### config.mk
export PLATFORM = asap7
export DESIGN_NAME = apb_master
export DESIGN_NICKNAME = d
export VERILOG_FILES = /design/src/rtl/apb_pkg.sv /design/src/rtl/apb_master.sv
export SDC_FILE = /design/constraint.sdc
export NUM_CORES = 1
export LEC_CHECK = 0
export BUFFER_PORTS_ARGS = -buffer_cell BUFx3_ASAP7_75t_R
export CAP_MARGIN = 0
export CORE_MARGIN = 0.75
export CORE_UTILIZATION = 40
export CORNER = BC
export DETAILED_ROUTE_END_ITERATION = 8
export HOLD_SLACK_MARGIN = 10.0
export PLACE_DENSITY_LB_ADDON = 0.15
export SLEW_MARGIN = 20
export SYNTH_ARGS = -nofsm -noshare
export SYNTH_HDL_FRONTEND = slang
export SYNTH_SLANG_ARGS = --single-unit
### constraint.sdc
# times in ps, capacitances in fF
create_clock -name pclk -period 240 [get_ports pclk]
set_clock_uncertainty 20 [all_clocks]
set_input_delay 24 -clock pclk [delete_from_list [all_inputs] [get_ports pclk]]
set_output_delay 24 -clock pclk [all_outputs]
set_load 10 [all_outputs]
### src/rtl/apb_pkg.sv
// ---------------------------------------------------------------------------
// apb_pkg
// Shared definitions for the APB3 requester:
//   - apb_state_e   : requester FSM states (IDLE, SETUP, ACCESS)
//   - CMD_*         : command encodings on add_i (2'b10 is reserved, acts as NOP)
//   - APB_ADDR_W / APB_DATA_W : default bus widths
//   - is_xfer_cmd() : true for the two encodings that start a transfer
// ---------------------------------------------------------------------------
package apb_pkg;

  localparam int APB_ADDR_W = 32;
  localparam int APB_DATA_W = 32;

  typedef enum logic [1:0] {
    IDLE   = 2'b00,
    SETUP  = 2'b01,
    ACCESS = 2'b10
  } apb_state_e;

  localparam logic [1:0] CMD_NOP   = 2'b00;
  localparam logic [1:0] CMD_READ  = 2'b01;
  localparam logic [1:0] CMD_WRITE = 2'b11;

  function automatic logic is_xfer_cmd(input logic [1:0] cmd);
    return (cmd == CMD_READ) || (cmd == CMD_WRITE);
  endfunction

endpackage

### src/rtl/apb_master.sv
// ---------------------------------------------------------------------------
// apb_master
// APB3 requester: accepts single-word READ/WRITE commands while idle and runs
// the IDLE -> SETUP -> ACCESS handshake on the slave bus, honouring wait
// states and pslverr. Returns read data, a one-cycle done pulse and an error
// flag to the command source.
//
// Optional feature: define APB_TIMEOUT_EN to abort an ACCESS phase that has
// waited TIMEOUT_CYCLES cycles without pready_i (done_o + err_o + timeout_o).
// Without the macro the ACCESS phase waits indefinitely and timeout_o is 0.
//
// Ports
//   pclk, preset_n            clock, asynchronous active-low reset
//   add_i, addr_i, wdata_i    command, address, write data (sampled in IDLE)
//   cmd_ready_o               high in IDLE: a command is accepted this cycle
//   psel_o .. pwdata_o        APB requester outputs
//   prdata_i, pready_i,
//   pslverr_i                 APB slave responses
//   rdata_o                   data of the last completed READ
//   done_o, err_o, timeout_o  completion pulse and status (valid with done_o)
// ---------------------------------------------------------------------------
module apb_master
  import apb_pkg::*;
#(
  parameter int ADDR_W         = APB_ADDR_W,
  parameter int DATA_W         = APB_DATA_W,
  parameter int TIMEOUT_CYCLES = 16
) (
  input  logic              pclk,
  input  logic              preset_n,
  input  logic [1:0]        add_i,
  input  logic [ADDR_W-1:0] addr_i,
  input  logic [DATA_W-1:0] wdata_i,
  output logic              cmd_ready_o,
  output logic              psel_o,
  output logic              penable_o,
  output logic [ADDR_W-1:0] paddr_o,
  output logic              pwrite_o,
  output logic [DATA_W-1:0] pwdata_o,
  input  logic [DATA_W-1:0] prdata_i,
  input  logic              pready_i,
  input  logic              pslverr_i,
  output logic [DATA_W-1:0] rdata_o,
  output logic              done_o,
  output logic              err_o,
  output logic              timeout_o
);

  apb_state_e        state_q, state_d;
  logic [ADDR_W-1:0] addr_q;
  logic [DATA_W-1:0] wdata_q;
  logic              write_q;
  logic [DATA_W-1:0] rdata_q;
  logic              done_q;
  logic              err_q;
  logic              timeout_q;

  logic cmd_go;
  logic xfer_done;
  logic timeout_hit;

  assign cmd_go    = (state_q == IDLE) && is_xfer_cmd(add_i);
  // pslverr_i only matters on the completing edge of ACCESS.
  assign xfer_done = (state_q == ACCESS) && pready_i;

`ifdef APB_TIMEOUT_EN
  localparam int CNT_W = $clog2(TIMEOUT_CYCLES + 1);

  logic [CNT_W-1:0] wait_cnt_q;

  // Abort only when the slave is still stalling with the counter at the
  // limit; pready_i on that same cycle wins and completes normally.
  assign timeout_hit = (state_q == ACCESS) && !pready_i &&
                       (wait_cnt_q == CNT_W'(TIMEOUT_CYCLES));

  always_ff @(posedge pclk or negedge preset_n) begin
    if (!preset_n) begin
      wait_cnt_q <= '0;
    end else if (state_q == SETUP) begin
      wait_cnt_q <= '0;
    end else if ((state_q == ACCESS) && !pready_i && !timeout_hit) begin
      wait_cnt_q <= wait_cnt_q + 1'b1;
    end
  end
`else
  assign timeout_hit = 1'b0;
`endif

  always_comb begin
    state_d = state_q;
    case (state_q)
      IDLE:    if (cmd_go) state_d = SETUP;
      SETUP:   state_d = ACCESS;
      ACCESS:  if (xfer_done || timeout_hit) state_d = IDLE;
      default: state_d = IDLE;
    endcase
  end

  always_ff @(posedge pclk or negedge preset_n) begin
    if (!preset_n) begin
      state_q   <= IDLE;
      addr_q    <= '0;
      wdata_q   <= '0;
      write_q   <= 1'b0;
      rdata_q   <= '0;
      done_q    <= 1'b0;
      err_q     <= 1'b0;
      timeout_q <= 1'b0;
    end else begin
      state_q <= state_d;
      // Bus address/direction/data are captured once per command and held
      // through IDLE so the bus does not toggle between transfers.
      if (cmd_go) begin
        addr_q  <= addr_i;
        write_q <= (add_i == CMD_WRITE);
        if (add_i == CMD_WRITE) begin
          wdata_q <= wdata_i;
        end
      end
      if (xfer_done && !write_q) begin
        rdata_q <= prdata_i;
      end
      done_q    <= xfer_done || timeout_hit;
      err_q     <= (xfer_done && pslverr_i) || timeout_hit;
      timeout_q <= timeout_hit;
    end
  end

  assign cmd_ready_o = (state_q == IDLE);
  assign psel_o      = (state_q == SETUP) || (state_q == ACCESS);
  assign penable_o   = (state_q == ACCESS);
  assign paddr_o     = addr_q;
  assign pwrite_o    = write_q;
  assign pwdata_o    = wdata_q;
  assign rdata_o     = rdata_q;
  assign done_o      = done_q;
  assign err_o       = err_q;
  assign timeout_o   = timeout_q;

endmodule

### asap7_excerpts/config.mk
# Excerpt of asap7/config.mk
# A value set with ?= is a default, which the design's own settings replace.
export DONT_USE_CELLS          = *x1p*_ASAP7* *xp*_ASAP7*
export DONT_USE_CELLS          += SDF* ICG*
export IO_PLACER_H             ?= M4
export IO_PLACER_V             ?= M5
export PLACE_DENSITY ?= 0.60
export MIN_ROUTING_LAYER       ?= M2
export MIN_CLK_ROUTING_LAYER   ?= M4
export MAX_ROUTING_LAYER       ?= M7
### asap7_excerpts/tech.lef
# Excerpt of asap7/lef/asap7_tech_1x_201209.lef
LAYER M1
  TYPE ROUTING ;
  DIRECTION VERTICAL ;
  PITCH 0.036 ;
  WIDTH 0.018 ;
END M1
LAYER M2
  TYPE ROUTING ;
  DIRECTION HORIZONTAL ;
  WIDTH 0.018 ;
  PITCH 0.045 0.036 ;
END M2
LAYER M3
  TYPE ROUTING ;
  DIRECTION VERTICAL ;
  PITCH 0.036 ;
  WIDTH 0.018 ;
END M3
LAYER M4
  TYPE ROUTING ;
  DIRECTION HORIZONTAL ;
  PITCH 0.048 ;
  WIDTH 0.024 ;
END M4
LAYER M5
  TYPE ROUTING ;
  DIRECTION VERTICAL ;
  PITCH 0.048 ;
  WIDTH 0.024 ;
END M5
LAYER M6
  TYPE ROUTING ;
  DIRECTION HORIZONTAL ;
  PITCH 0.064 ;
  WIDTH 0.032 ;
END M6
LAYER M7
  TYPE ROUTING ;
  DIRECTION VERTICAL ;
  PITCH 0.064 ;
  WIDTH 0.032 ;
  TYPE ROUTING ;
  DIRECTION VERTICAL ;
END M7
# Excerpt of asap7/lef/asap7sc7p5t_28_R_1x_220121a.lef
SITE asap7sc7p5t
  CLASS CORE ;
  SIZE 0.054 BY 0.270 ;
END asap7sc7p5t
### asap7_excerpts/setRC.tcl
# Excerpt of asap7/setRC.tcl
# Resistance in kohm and capacitance in fF, per um of wire. Final timing uses extracted values instead.
set_layer_rc -layer M2 -resistance 4.62311E-02 -capacitance 1.84542E-01
set_layer_rc -layer M3 -resistance 3.63251E-02 -capacitance 1.53955E-01
set_layer_rc -layer M4 -resistance 2.03083E-02 -capacitance 1.89434E-01
set_layer_rc -layer M5 -resistance 1.93005E-02 -capacitance 1.71593E-01
set_layer_rc -layer M6 -resistance 1.18619E-02 -capacitance 1.76146E-01
set_layer_rc -layer M7 -resistance 1.25311E-02 -capacitance 1.47030E-01
set_wire_rc -signal -resistance 3.23151E-02 -capacitance 1.73323E-01
set_wire_rc -clock -resistance 5.13971E-02 -capacitance 1.44549E-01
### asap7_excerpts/cells.lib
/* Excerpt of the cell library that the flow read, with its values unchanged. Cells: for some kinds
   of gate, the type with the most total area after synthesis (run 1). Some cells of the worst setup
   path after layout (run 1) are included. Some of that path's arcs have their delay table, with
   only the index points near the path's slews and loads. All files have the units and conditions of
   the first. Other cells, attributes and tables are omitted. */
/* asap7/lib/NLDM/asap7sc7p5t_AO_RVT_FF_nldm_211120.lib.gz */
library (asap7sc7p5t_AO_RVT_FF_nldm_211120) {
  delay_model : table_lookup;
  capacitive_load_unit (1,ff);
  leakage_power_unit : "1pW";
  time_unit : "1ps";
  voltage_unit : "1V";
  input_threshold_pct_fall : 50;
  input_threshold_pct_rise : 50;
  nom_temperature : 0;
  nom_voltage : 0.77;
  output_threshold_pct_fall : 50;
  output_threshold_pct_rise : 50;
  slew_lower_threshold_pct_fall : 10;
  slew_lower_threshold_pct_rise : 10;
  slew_upper_threshold_pct_fall : 90;
  slew_upper_threshold_pct_rise : 90;
  operating_conditions (PVT_0P77V_0C) {
    process : 1;
    temperature : 0;
    voltage : 0.77;
  }
  cell (AO21x1_ASAP7_75t_R) {
    area : 0.08748;
    leakage_power () {
      value : 82.0151;
    }
    pin (Y) {
      direction : output;
      function : "(A1 * A2) + (B)";
    }
    pin (A1) {
      direction : input;
      capacitance : 0.620008;
    }
    pin (A2) {
      direction : input;
      capacitance : 0.634173;
    }
    pin (B) {
      direction : input;
      capacitance : 0.634463;
    }
  }
}
/* asap7/lib/NLDM/asap7sc7p5t_INVBUF_RVT_FF_nldm_220122.lib.gz */
library (asap7sc7p5t_INVBUF_RVT_FF_nldm_211120) {
  lu_table_template (delay_template_7x7_x1) {
    variable_1 : input_net_transition;
    variable_2 : total_output_net_capacitance;
  }
  cell (BUFx6f_ASAP7_75t_R) {
    area : 0.1458;
    pin (Y) {
      direction : output;
      function : "A";
      timing () {
        related_pin : "A";
        timing_sense : positive_unate;
        timing_type : combinational;
        cell_fall (delay_template_7x7_x1) {
          index_1 ("10, 20, 40");
          index_2 ("23.04, 46.08");
          values ( \
            "22.5971, 31.841", \
            "25.6444, 34.9128", \
            "30.38, 39.6808" \
          );
        }
      }
    }
    pin (A) {
      direction : input;
      capacitance : 1.33316;
    }
  }
  cell (INVx1_ASAP7_75t_R) {
    area : 0.04374;
    leakage_power () {
      value : 32.6162;
    }
    pin (Y) {
      direction : output;
      function : "!A";
      timing () {
        related_pin : "A";
        timing_sense : negative_unate;
        timing_type : combinational;
        cell_rise (delay_template_7x7_x1) {
          index_1 ("10, 20, 40");
          index_2 ("0.72, 1.44, 2.88");
          values ( \
            "6.61307, 8.77241, 12.5882", \
            "8.68634, 11.5546, 16.0743", \
            "11.5826, 15.3862, 21.4407" \
          );
        }
      }
    }
    pin (A) {
      direction : input;
      capacitance : 0.683716;
    }
  }
}
/* asap7/lib/NLDM/asap7sc7p5t_SIMPLE_RVT_FF_nldm_211120.lib.gz */
library (asap7sc7p5t_SIMPLE_RVT_FF_nldm_250407) {
  lu_table_template (delay_template_7x7) {
    variable_1 : input_net_transition;
    variable_2 : total_output_net_capacitance;
  }
  cell (AND2x2_ASAP7_75t_R) {
    area : 0.08748;
    pin (Y) {
      direction : output;
      function : "(A * B)";
      timing () {
        related_pin : "B";
        timing_sense : positive_unate;
        timing_type : combinational;
        cell_rise (delay_template_7x7) {
          index_1 ("5, 10, 20");
          index_2 ("1.44, 2.88");
          values ( \
            "14.5526, 17.064", \
            "16.0074, 18.5079", \
            "18.674, 21.1732" \
          );
        }
      }
    }
    pin (A) {
      direction : input;
      capacitance : 0.565527;
    }
    pin (B) {
      direction : input;
      capacitance : 0.577011;
    }
  }
  cell (OR2x2_ASAP7_75t_R) {
    area : 0.08748;
    pin (Y) {
      direction : output;
      function : "(A) + (B)";
      timing () {
        related_pin : "B";
        timing_sense : positive_unate;
        timing_type : combinational;
        cell_rise (delay_template_7x7) {
          index_1 ("5, 10, 20");
          index_2 ("1.44, 2.88");
          values ( \
            "13.5232, 15.8733", \
            "15.043, 17.3886", \
            "17.8193, 20.1622" \
          );
        }
      }
    }
    pin (A) {
      direction : input;
      capacitance : 0.574119;
    }
    pin (B) {
      direction : input;
      capacitance : 0.572042;
    }
  }
}
/* asap7/lib/NLDM/asap7sc7p5t_SEQ_RVT_FF_nldm_220123.lib */
library (asap7sc7p5t_SEQ_RVT_FF_nldm_220123) {
  lu_table_template (delay_template_7x7) {
    variable_1 : input_net_transition;
    variable_2 : total_output_net_capacitance;
  }
  cell (DFFASRHQNx1_ASAP7_75t_R) {
    area : 0.37908;
    leakage_power () {
      value : 190.671;
    }
    pin (QN) {
      direction : output;
      function : "IQN";
      timing () {
        related_pin : "CLK";
        timing_sense : non_unate;
        timing_type : rising_edge;
        cell_fall (delay_template_7x7) {
          index_1 ("10, 20, 40, 80");
          index_2 ("1.44, 2.88, 5.76");
          values ( \
            "41.9779, 48.2945, 57.9249", \
            "44.7739, 51.0991, 60.73", \
            "48.9207, 55.2367, 64.8754", \
            "54.4289, 60.7485, 70.3828" \
          );
        }
      }
    }
    pin (CLK) {
      direction : input;
      capacitance : 0.503152;
    }
    pin (D) {
      direction : input;
      capacitance : 0.623429;
    }
    pin (RESETN) {
      direction : input;
      capacitance : 0.802909;
    }
    pin (SETN) {
      direction : input;
      capacitance : 1.16446;
    }
    ff (IQN,IQNN) {
      clear : "!SETN";
      clocked_on : "CLK";
      next_state : "!D";
      preset : "!RESETN";
    }
  }
}
After elaboration in Yosys (flattened, before gate mapping)
Index checks and enable logic that the tools add are counted.
- equality and inequality tests: 6
- muxes and demuxes: 3
- reduce and logical (&&, ||, !) cells: 10
- operator list (cell ; number):
    one-hot mux 2 bit (3 select lines) ; 1
    == test 2 x 1 -> 1 bit, second input constant ; 2
    == test 2 bit, second input constant ; 2
    logical AND 1 bit ; 4
    two-way mux 2 bit ; 2
    inequality test 2 x 1 -> 1 bit, second input constant ; 2
    AND reduction 2 bit ; 2
    logical NOT 2 bit ; 1
    logical OR 1 bit ; 2
    logical NOT 1 bit ; 1
- flip-flop bits (word level): 101
- input port bits: 102
- word-level logic and storage cells: 26

Depth between registers and ports, before layout
Gate-level depths: netlist (run 1).
- depth after elaboration: 5
- depth in mapped cells: 6
- mapped depth without buffers: 4

Least setup slack after synthesis (run 1)
No wires, ideal clock.
- kind: register to register
- start point: register write_q, in the netlist pwrite_o
- end point: register rdata_q[10], in the netlist rdata_o[10]
- setup time: 5.6 ps
- arrival time: 165.5 ps
- slack: 48.9 ps
- cell stages (with the launch flop): 5
- path buffers: 1
- period minus slack after synthesis: 191.1 ps
- cells stage by stage: DFFASRHQNx1 -> INVx1 -> OR4x1 -> BUFx3 -> AO21x1
- cells in the longest elaborated chain, start to end: 2
- ends and longest elaborated chain (what ; line ; text):
    from (decl) ; apb_master.sv:52 ; logic write_q;
    from (signal assigned) ; apb_master.sv:115 ; write_q <= (add_i == CMD_WRITE);
    logical NOT 1 bit ; apb_master.sv:120 ; if (xfer_done && !write_q) begin
    logical AND 1 bit ; apb_master.sv:120 ;
    to (signal assigned) ; apb_master.sv:121 ; rdata_q <= prdata_i;
    to (decl) ; apb_master.sv:53 ; logic [DATA_W-1:0] rdata_q;
Every way passes these cells.
A chain may end at the register's enable or synchronous reset.

Worst setup path in the final report (run 1)
- start point: register state_q[0]
- end point: output psel_o
- cells in the longest elaborated chain, start to end: 2
- ends and longest elaborated chain (what ; line ; text):
    from (decl) ; apb_master.sv:49 ; apb_state_e state_q, state_d;
    from (signal assigned) ; apb_master.sv:110 ; state_q <= state_d;
    == test 2 x 1 -> 1 bit or == test 2 bit (tied branches) ; apb_master.sv:130 ; assign psel_o = (state_q == SETUP) || (state_q == ACCESS);
    logical OR 1 bit (*) ; apb_master.sv:130 ;
    to (decl) ; apb_master.sv:35 ; output logic psel_o,
Every way passes the cells marked *; elsewhere a longest branch is shown, timed or not.

Cells and area after synthesis (run 1), for the excerpt's cell types
- instances and area (cell type ; number ; total area (µm²)):
    DFFASRHQNx1 ; 101 ; 38.287
    AO21x1 ; 76 ; 6.648
    INVx1 ; 102 ; 4.461
    AND2x2 ; 34 ; 2.974
    BUFx6f ; 2 ; 0.292
    OR2x2 ; 3 ; 0.262
    other types (14) ; 121 ; 11.897
    all cells ; 439 ; 64.823

Slew, load and delay along the final worst setup path (run 1)
Extracted parasitics: loads include the wires, and delays are computed at the effective capacitance, not at the whole load.
- kind: register to output
- clock arrival at the launching flip-flop: 48.0 ps
- arcs (cell type ; timing arc ; edges ; input wire delay (ps) ; input slew (ps) ; load (fF) ; arc delay (ps)):
    DFFASRHQNx1 ; CLK to QN ; rise to fall ; 0.0 ; 20.7 ; 2.17 ; 48.0
    BUFx6f ; A to Y ; fall to fall ; 0.2 ; 23.6 ; 24.49 ; 22.4
    INVx1 ; A to Y ; fall to rise ; 0.9 ; 28.2 ; 1.29 ; 12.4
    AND2x2 ; B to Y ; rise to rise ; 0.0 ; 14.8 ; 1.39 ; 17.2
    OR2x2 ; B to Y ; rise to rise ; 0.0 ; 8.3 ; 0.75 ; 13.4
    BUFx3 ; A to Y ; rise to rise ; 0.1 ; 5.9 ; 10.82 ; 19.4
- arrival time: 185.0 ps
- required time: 196.0 ps
- slack: 11.0 ps

==> results of run 1 <==
==> state kept, by name (all words and copies together) (netlist names) <==
register	cells
rdata_o	32
err_o	1
pwdata_o	32
pwrite_o	1
paddr_o	32
done_o	1
state_q	2
==> through the flow <==
stage / power (mW) / hold slack [ps] / std cells / util
2_1_floorplan: 3.073 / -12.90 / 539 / -
3_3_place_gp: 3.674 / 17.58 / 815 / 0.5589
3_5_place_dp: 3.688 / 17.57 / 815 / 0.5589
4_1_cts: 4.261 / -24.74 / 997 / 0.6474
5_1_grt: 4.499 / 10.87 / 1184 / 0.7340
6_report: 4.386 / 11.61 / 1184 / 0.7340
==> path summary, 6_finish.rpt <==
check                                 start           to  slack, ps
min in group asynchronous          preset_n  paddr_o[16]         15
max in group asynchronous          preset_n  rdata_o[16]        133
worst max-delay path             state_q[0]       psel_o         11
worst min-delay path               pready_i   state_q[1]         12
worst max register to register   state_q[1]   paddr_o[3]         22
worst min register to register  rdata_o[12]  rdata_o[12]         28
==> layout make-up <==
cell class / count / area share
multi-input combinational: 203 / 0.1654
timing repair buffer: 570 / 0.3895
sequential: 101 / 0.3310
clock buffer: 12 / 0.01260
clock inverter: 1 / 0.0006302
tap: 92 / 0.02319
tie: 102 / 0.03857
inverter: 103 / 0.03920
==> routing by layer <==
layer	GRT usage	up-vias	routed length, µm
M1	-	2582	-
M2	0.2168	3462	607
M3	0.1990	483	980
M4	0.03685	134	223
M5	0.04397	0	98
M6	0	0	0
M7	0	-	0
==> power groups by stage <==
stage | clock, mW | combinational (mW) | sequential, mW
after floorplan | 0 | 1.89 | 1.18
after global placement | 0 | 2.48 | 1.20
after detailed placement | 0 | 2.49 | 1.20
after CTS | 0.352 | 2.73 | 1.18
after global routing | 0.372 | 2.93 | 1.19
final | 0.354 | 2.85 | 1.18
==> logic make-up after synthesis <==
kind of cell	count (synthesis)	share of synthesized area
other	2	0.001350
buffers and inverters	133	0.1131
AOI/OAI and AO/OA	98	0.1372
and+or+nand+nor	105	0.1577
DFF	101	0.5906
==> worst register-to-register path, delay by kind of cell, from the launching register on <==
family	cells	stage delay (ps)
AO/OA/AOI/OAI	1	11
buffers and inverters	4	82
AND/OR/NAND/NOR	2	45
flip-flops	1	48
==> placed cells by master (no fill, tap or decap), drive strengths merged <==
cell type	n
AND4	1
DFFASRHQN	101
NAND3	1
TIELO	1
OA21	2
TIEHI	101
AO21	96
OR4	1
AND2	34
INV	104
OR2	3
NOR2	32
AND5	32
BUF	582
AND3	1
==> what timing repair did <==
action,in CTS,in global routing
cloned,0,0
setup endpoints to repair,1,1
hold buffers,168,186
endpoints found under the hold margin,147,85
setup buffers,1,1
gates resized for setup,4,0
==> impl_metrics.json, run 1 <==
{
  "ir_drop_mv": 8.522,
  "routedWlPerCell_um": 1.612,
  "row_count": 46,
  "vias_per_cell": 5.626,
  "power_frac_seq": 0.269,
  "synth_cell_types": 20,
  "async_flop_share": 1.000,
  "cap_viol_max_count": 0,
  "drt_pre_antenna_iters": 4,
  "htree_num_levels": 3,
  "gp_congestion": 0.5808,
  "fp.coreArea_um2": 157.6,
  "pre_cts_slack_ps": 41.06,
  "layout_setup_ws_ps": 10.99,
  "hp-class": "in2reg",
  "grt_max_degree": 47,
  "max_freq_mhz": 4367,
  "fillers": 752,
  "clkTransAtPathRegs_ps": 21,
  "holdPathStages": 4,
  "finalNetCount": 1192,
  "grt_usage": 0.1008,
  "initial_utilization": 0.4113,
  "die_x_um": 14.23,
  "worst-path-buf-inv": 3,
  "synth_top_area_frac": 0.5906,
  "overflow": 0,
  "p_int_mw": 2.282,
  "cellLeakagePower_nw": 58.27,
  "insertion_delay_ps": 48,
  "synth-seq-area-share": 0.5906,
  "synth.most_common_cell": "INVx1",
  "crit_type": "reg2out",
  "drive_gt1_frac": 0.5907,
  "worst_slew_pin_slew_ps": 171.2,
  "critPathMaxFanout": 36,
  "boundaryPins": 205,
  "max_stage_delay_ps": 48,
  "ys_warn_count": 1,
  "io_buffers": 203,
  "synth-main-ff-cell": "DFFASRHQNx1",
  "finalCriticalPeriod_ps": 229.0,
  "regArea_um2": 38.29,
  "drc": 0,
  "setup_viol": 0,
  "drtIter0Drc": 144,
  "net-switching-power_mw": 2.104,
  "cts_tree": "done",
  "synth.avg_cell_area_um2": 0.1477,
  "antennaDiodeCount": 0,
  "grt_pass1_wl_um": 2567,
  "dp_hpwl_um": 1099,
  "yosys.area.top_type": "DFFASRHQNx1",
  "cts.sinks": 101,
  "crit_chain": "BUFx6f, INVx1, AND2x2, OR2x2, BUFx3",
  "maxSlewHeadroom": 0.4649,
  "wl_um": 1909,
  "die_h_um": 14.23,
  "synth.area.top_cells": "DFFASRHQNx1 59%, AO21x1 10%, INVx1 6.9%",
  "hold_violations": 0,
  "cp-start-kind": "flop",
  "status": "completed",
  "maxSlewViolCount": 0,
  "p_per_area_mw_per_mm2": 37920,
  "numCtsBuffers": 9,
  "endpoint_kind": "primary output",
  "cts_root_buf": "BUFx4",
  "crit_path_top_delay_cell": "DFFASRHQNx1",
  "die_area_um2": 202.5,
  "ant_nets": 0,
  "required_ps": 196,
  "via_count": 6661,
  "cp_num_cells": 5,
  "fin_crit_sh": 0.9542,
  "syn-instance-count": 439,
  "worst_path_dominant_cell_family": "buffers and inverters",
  "cts.path.max_buffers": 2,
  "placed_area_um2": 88.09,
  "syn_area_um2": 64.82,
  "areaGrowthSynthToFinish_pct": 78.45,
  "setup-tns-final_ps": 0,
  "yosys_register_bits": 101,
  "r2r_cells": 7,
  "rsz0062_at_grt": "false",
  "p_clk_frac": 0.081,
  "pwr-share-comb": 0.650,
  "switching_share": 0.4798,
  "fin_area_um2": 115.7,
  "arrival_ps": 185,
  "ys_top_cells_by_count": "102 x INVx1, 101 x DFFASRHQNx1, 76 x AO21x1, 34 x AND2x2",
  "multiInputGateArea_um2": 19.13,
  "grt_pass1_vias": 5634
}
(Power assumes the default switching activity.)
==> run 2, diff against run 1 <==
--- a/config.mk
+++ b/config.mk
@@ -5,11 +5,12 @@
 export SDC_FILE = /design/constraint.sdc
 export NUM_CORES = 1
 export LEC_CHECK = 0
-export BUFFER_PORTS_ARGS = -buffer_cell BUFx3_ASAP7_75t_R
+export BUFFER_PORTS_ARGS = -buffer_cell BUFx4_ASAP7_75t_R
 export CAP_MARGIN = 0
 export CORE_MARGIN = 0.75
 export CORE_UTILIZATION = 40
 export CORNER = BC
+export CTS_CLUSTER_DIAMETER = 25
 export DETAILED_ROUTE_END_ITERATION = 8
 export HOLD_SLACK_MARGIN = 10.0
 export PLACE_DENSITY_LB_ADDON = 0.15
==> run 2 against run 1 <==
Global-route usage grew 0.58 points. Wire length grew 1.2%. Highest routed layer unchanged. Largest cell class unchanged. Critical endpoint unchanged. Sequential cell count is the same. Core utilization grew 0.93 points. Critical path depth shrank 1.
==> impl_metrics.json, run 2 (synthesis gave the netlist of run 1 again) <==
{
  "status": "completed",
  "die_x_um": 14.23,
  "r2r_cells": 6,
  "reg2reg_to": "paddr_o[23]",
  "max_stage_delay_ps": 49,
  "crit_path_top_delay_cell": "DFFASRHQNx1",
  "regArea_um2": 38.29,
  "grt_pass1_vias": 5988,
  "cellLeakagePower_nw": 59.02,
  "final_cell_mix": "332 x BUFx2, 212 x BUFx4, 101 x INVx1, 101 x DFFASRHQNx1, 101 x TIEHIx1",
  "clkTransAtPathRegs_ps": 22,
  "worst_path_dominant_cell_family": "buffers and inverters",
  "cts_root_buf": "BUFx4",
  "initial_utilization": 0.4113,
  "cap_viol_max_count": 0,
  "vias_per_cell": 5.680,
  "drive_gt1_frac": 0.5830,
  "rr_startpoint": "state_q[1]",
  "numCtsBuffers": 9,
  "endpoint_kind": "primary output",
  "setup_viol": 0,
  "worst_slew_pin_slew_ps": 171.2,
  "cp-start-kind": "flop",
  "htree_num_levels": 3,
  "reg2reg_slack_ps": 33,
  "antennaDiodeCount": 0,
  "row_count": 46,
  "worstHoldStart": "prdata_i[25]",
  "cts_tree": "done",
  "critPathMaxFanout": 35,
  "required_ps": 196,
  "gp_congestion": 0.5637,
  "areaGrowthSynthToFinish_pct": 80.72,
  "drc": 0,
  "whs_endpoint": "rdata_o[25]",
  "crit_chain": "BUFx6f, AND2x2, OR2x2, BUFx4",
  "die_area_um2": 202.5,
  "max_freq_mhz": 4304,
  "grt_usage": 0.1067,
  "boundaryPins": 205,
  "routedWlPerCell_um": 1.659,
  "finalCriticalPeriod_ps": 232.3,
  "wl_um": 1931,
  "maxSlewHeadroom": 0.4649,
  "multiInputGateArea_um2": 19.13,
  "ir_drop_mv": 9.342,
  "holdPathStages": 5,
  "cts.sinks": 101,
  "dp_hpwl_um": 1118,
  "p_per_area_mw_per_mm2": 37760,
  "fillers": 745,
  "p_total_mw": 4.424,
  "io_buffers": 203,
  "hold_violations": 0,
  "grt_pass1_wl_um": 2719,
  "overflow": 0,
  "insertion_delay_ps": 49,
  "ant_nets": 0,
  "setup-tns-final_ps": 0,
  "die_h_um": 14.23,
  "mostFrequentLayoutCell": "BUFx2",
  "maxSlewViolCount": 0,
  "rsz0062_at_grt": "false",
  "crit_type": "reg2out",
  "via_count": 6612,
  "hp-class": "in2reg",
  "fin_crit_sh": 0.9680,
  "arrival_ps": 188,
  "fp.coreArea_um2": 157.6,
  "worst-path-buf-inv": 2,
  "finalNetCount": 1169,
  "grt_max_degree": 46,
  "drtIter0Drc": 184,
  "drt_pre_antenna_iters": 6,
  "cts.path.max_buffers": 2
}
[run 2: tightest hold or removal path, stage by stage]
cell and delay [ps]:
BUFx2 11, BUFx4 17, BUFx2 13, AND5x1 17, AO21x1 12
[run 2: per-stage QoR]
step / util / setup slack [ps] / std cells / hold WS [ps] / cell area, µm²
6_report: 0.7433 / 7.670 / 1164 / 10.74 / 117.2
5_1_grt: 0.7433 / 1.810 / 1164 / 9.910 / 117.2
4_1_cts: 0.6674 / 7.781 / 1000 / -18.92 / 105.2
3_5_place_dp: 0.5768 / 39.80 / 814 / 17.28 / 90.91
3_3_place_gp: 0.5768 / 42.93 / 814 / 17.92 / 90.91
2_1_floorplan: - / 48.90 / 539 / -12.90 / 69.20
[run 2: cell type report]
| type | instances | share of cell area |
|---|---|---|
| Clock inverter | 4 | 0.002987 |
| Tap cell | 92 | 0.02290 |
| Sequential cell | 101 | 0.3268 |
| Tie cell | 102 | 0.03808 |
| Timing Repair Buffer | 547 | 0.3944 |
| Clock buffer | 12 | 0.01282 |
| Inverter | 103 | 0.03871 |
| Multi-Input combinational cell | 203 | 0.1633 |
[run 2: how the worst max path moves through the flow]
stage                           from           to  slack, ps  cells after the start
after detailed placement  state_q[1]       psel_o         40                      4
final                     state_q[0]       psel_o          8                      4
after global routing      state_q[0]       psel_o          2                      4
after floorplan             pwrite_o  rdata_o[10]         49                      4
after global placement    state_q[1]       psel_o         43                      4
after CTS                 state_q[0]       psel_o          8                      4
[run 2: layer usage]
layer | wire [µm] | vias to the layer above | track usage
M7 | 0 | - | 0
M2 | 602 | 3454 | 0.2213
M4 | 220 | 133 | 0.04269
M3 | 1008 | 486 | 0.2173
M5 | 100 | 0 | 0.04229
M1 | - | 2539 | -
M6 | 0 | 0 | 0
[run 2: what timing repair did]
action | CTS | global route
endpoints found under the setup margin | 2 | 0
setup buffers | 2 | 0
gates resized for setup | 1 | 0
endpoints found under the hold margin | 145 | 79
hold buffers | 168 | 164
[run 2: where the power goes]
part / internal [mW] / switching (mW)
Sequential: 1.04 / 0.139
Combinational: 1.13 / 1.73
Clock: 0.167 / 0.222
Total: 2.33 / 2.09
==> run 3, diff against run 2 <==
--- a/config.mk
+++ b/config.mk
@@ -14,6 +14,7 @@
 export DETAILED_ROUTE_END_ITERATION = 8
 export HOLD_SLACK_MARGIN = 10.0
 export PLACE_DENSITY_LB_ADDON = 0.15
+export RECOVER_POWER = 25
 export SLEW_MARGIN = 20
 export SYNTH_ARGS = -nofsm -noshare
 export SYNTH_HDL_FRONTEND = slang
==> run 3 against run 2 <==
Core utilization down 0.065 points. Non-clock buffer count unchanged. Count of clock-buffer cells in the layout did not move. Sequential share of layout area about the same. Clock power is essentially flat. Die area is the same. Via count is essentially flat. Global-route usage unchanged. Maximum frequency is the same. Register-to-register slack barely moved. Wire length about the same. Design area about the same.
==> impl_metrics.json, run 3 (synthesis gave the netlist of run 1 again) <==
{
  "initial_utilization": 0.4113,
  "net-switching-power_mw": 2.094,
  "place_inst": 814,
  "p_int_mw": 2.329,
  "cts.sinks": 101,
  "vias_per_cell": 5.677,
  "grt_max_degree": 46,
  "crit_type": "reg2out",
  "routedWlPerCell_um": 1.658,
  "required_ps": 196,
  "cts_tree": "done",
  "boundaryPins": 205,
  "io_buffers": 203,
  "antennaDiodeCount": 0,
  "final_cell_mix": "335 x BUFx2, 212 x BUFx4, 101 x INVx1, 101 x DFFASRHQNx1, 101 x TIEHIx1",
  "dp_hpwl_um": 1118,
  "ir_drop_mv": 9.342,
  "hp-class": "in2reg",
  "setup-tns-final_ps": 0,
  "via_count": 6608,
  "p_clk_frac": 0.088,
  "power_frac_seq": 0.266,
  "fin_area_um2": 117.0,
  "setup_viol": 0,
  "insertion_delay_ps": 49,
  "finalNetCount": 1169,
  "pwr-share-comb": 0.646,
  "finish.utilization": 0.7426,
  "htree_num_levels": 3,
  "overflow": 0,
  "hold_violations": 0,
  "max_freq_mhz": 4304,
  "placed_area_um2": 90.91,
  "die_h_um": 14.23,
  "die_x_um": 14.23,
  "gp_congestion": 0.5637,
  "rsz0062_at_grt": "false",
  "status": "completed",
  "finalCriticalPeriod_ps": 232.3,
  "switching_share": 0.4733,
  "p_total_mw": 4.423,
  "cap_viol_max_count": 0,
  "critPathMaxFanout": 35,
  "mostFrequentLayoutCell": "BUFx2",
  "holdWs_ps": 10.74,
  "maxSlewViolCount": 0,
  "pre_cts_slack_ps": 39.80,
  "cp-start-kind": "flop",
  "cts_root_buf": "BUFx4",
  "grt_usage": 0.1067,
  "drt_pre_antenna_iters": 6,
  "layout_setup_ws_ps": 7.670,
  "die_area_um2": 202.5,
  "ant_nets": 0,
  "grt_pass1_vias": 5988,
  "grt_pass1_wl_um": 2719,
  "fin_crit_sh": 0.9680,
  "arrival_ps": 188,
  "fp.coreArea_um2": 157.6,
  "drive_gt1_frac": 0.5830,
  "row_count": 46,
  "cellLeakagePower_nw": 58.89,
  "worst_slew_pin_slew_ps": 171.2,
  "wl_um": 1930,
  "instances_no_fill": 1164,
  "numCtsBuffers": 9,
  "drtIter0Drc": 184,
  "areaGrowthSynthToFinish_pct": 80.57,
  "clkTransAtPathRegs_ps": 22,
  "cts.path.max_buffers": 2,
  "maxSlewHeadroom": 0.4649,
  "endpoint_kind": "primary output",
  "p_per_area_mw_per_mm2": 37790,
  "drc": 0
}
[run 3: changes by cell type in the layout (fill, tap and decap cells not counted)]
| cell | change |
|---|---|
| BUFx2 | +3 |
| BUFx3 | -2 |
| BUFx6f | -1 |
[run 3: worst paths after layout]
| check | startpoint | endpoint | slack, ps | cells past startpoint |
|---|---|---|---|---|
| max in group asynchronous | preset_n | rdata_o[17] | 116 | 6 |
| hold / removal | prdata_i[25] | rdata_o[25] | 11 | 5 |
| setup reg to reg | state_q[1] | paddr_o[23] | 33 | 6 |
| setup / recovery | state_q[0] | psel_o | 8 | 4 |
| hold reg to reg | rdata_o[30] | rdata_o[30] | 28 | 2 |
| min in group asynchronous | preset_n | pwdata_o[24] | 24 | 6 |
[run 3: layout make-up]
type / instances / area, µm²
Timing Repair Buffer: 547 / 46.10
Fill cell: 744 / 40.56
Sequential cell: 101 / 38.29
Multi-Input combinational cell: 203 / 19.13
Inverter: 103 / 4.534
Tie cell: 102 / 4.461
Tap cell: 92 / 2.683
Clock buffer: 12 / 1.502
Clock inverter: 4 / 0.3499
[run 3: power groups by stage]
stage / Clock (mW) / Sequential (mW) / Combinational (mW)
final: 0.389 / 1.18 / 2.86
after detailed placement: 0 / 1.20 / 2.57
after CTS: 0.389 / 1.18 / 2.76
after global placement: 0 / 1.19 / 2.56
after floorplan: 0 / 1.18 / 1.89
after global routing: 0.406 / 1.19 / 2.94
[run 3: worst max-delay path, cell delays in order, from the launching register on]
cell and delay, ps:
DFFASRHQNx1 49, BUFx6f 25, AND2x2 22, OR2x2 16, BUFx4 24
[run 3: layer usage]
| metal | track usage | part of all wire | up-vias | wire [µm] |
|---|---|---|---|---|
| M2 | 0.2213 | 0.31 | 3450 | 601 |
| M1 | - | - | 2539 | - |
| M7 | 0 | 0 | - | 0 |
| M4 | 0.04269 | 0.11 | 133 | 220 |
| M5 | 0.04229 | 0.052 | 0 | 100 |
| M3 | 0.2173 | 0.52 | 486 | 1008 |
| M6 | 0 | 0 | 0 | 0 |
[run 3: timing repair]
item                                    in CTS  in global routing
setup buffers                                2                  0
endpoints found under the hold margin      145                 79
endpoints found under the setup margin       2                  0
resized for setup                            1                  0
hold buffers                               168                164
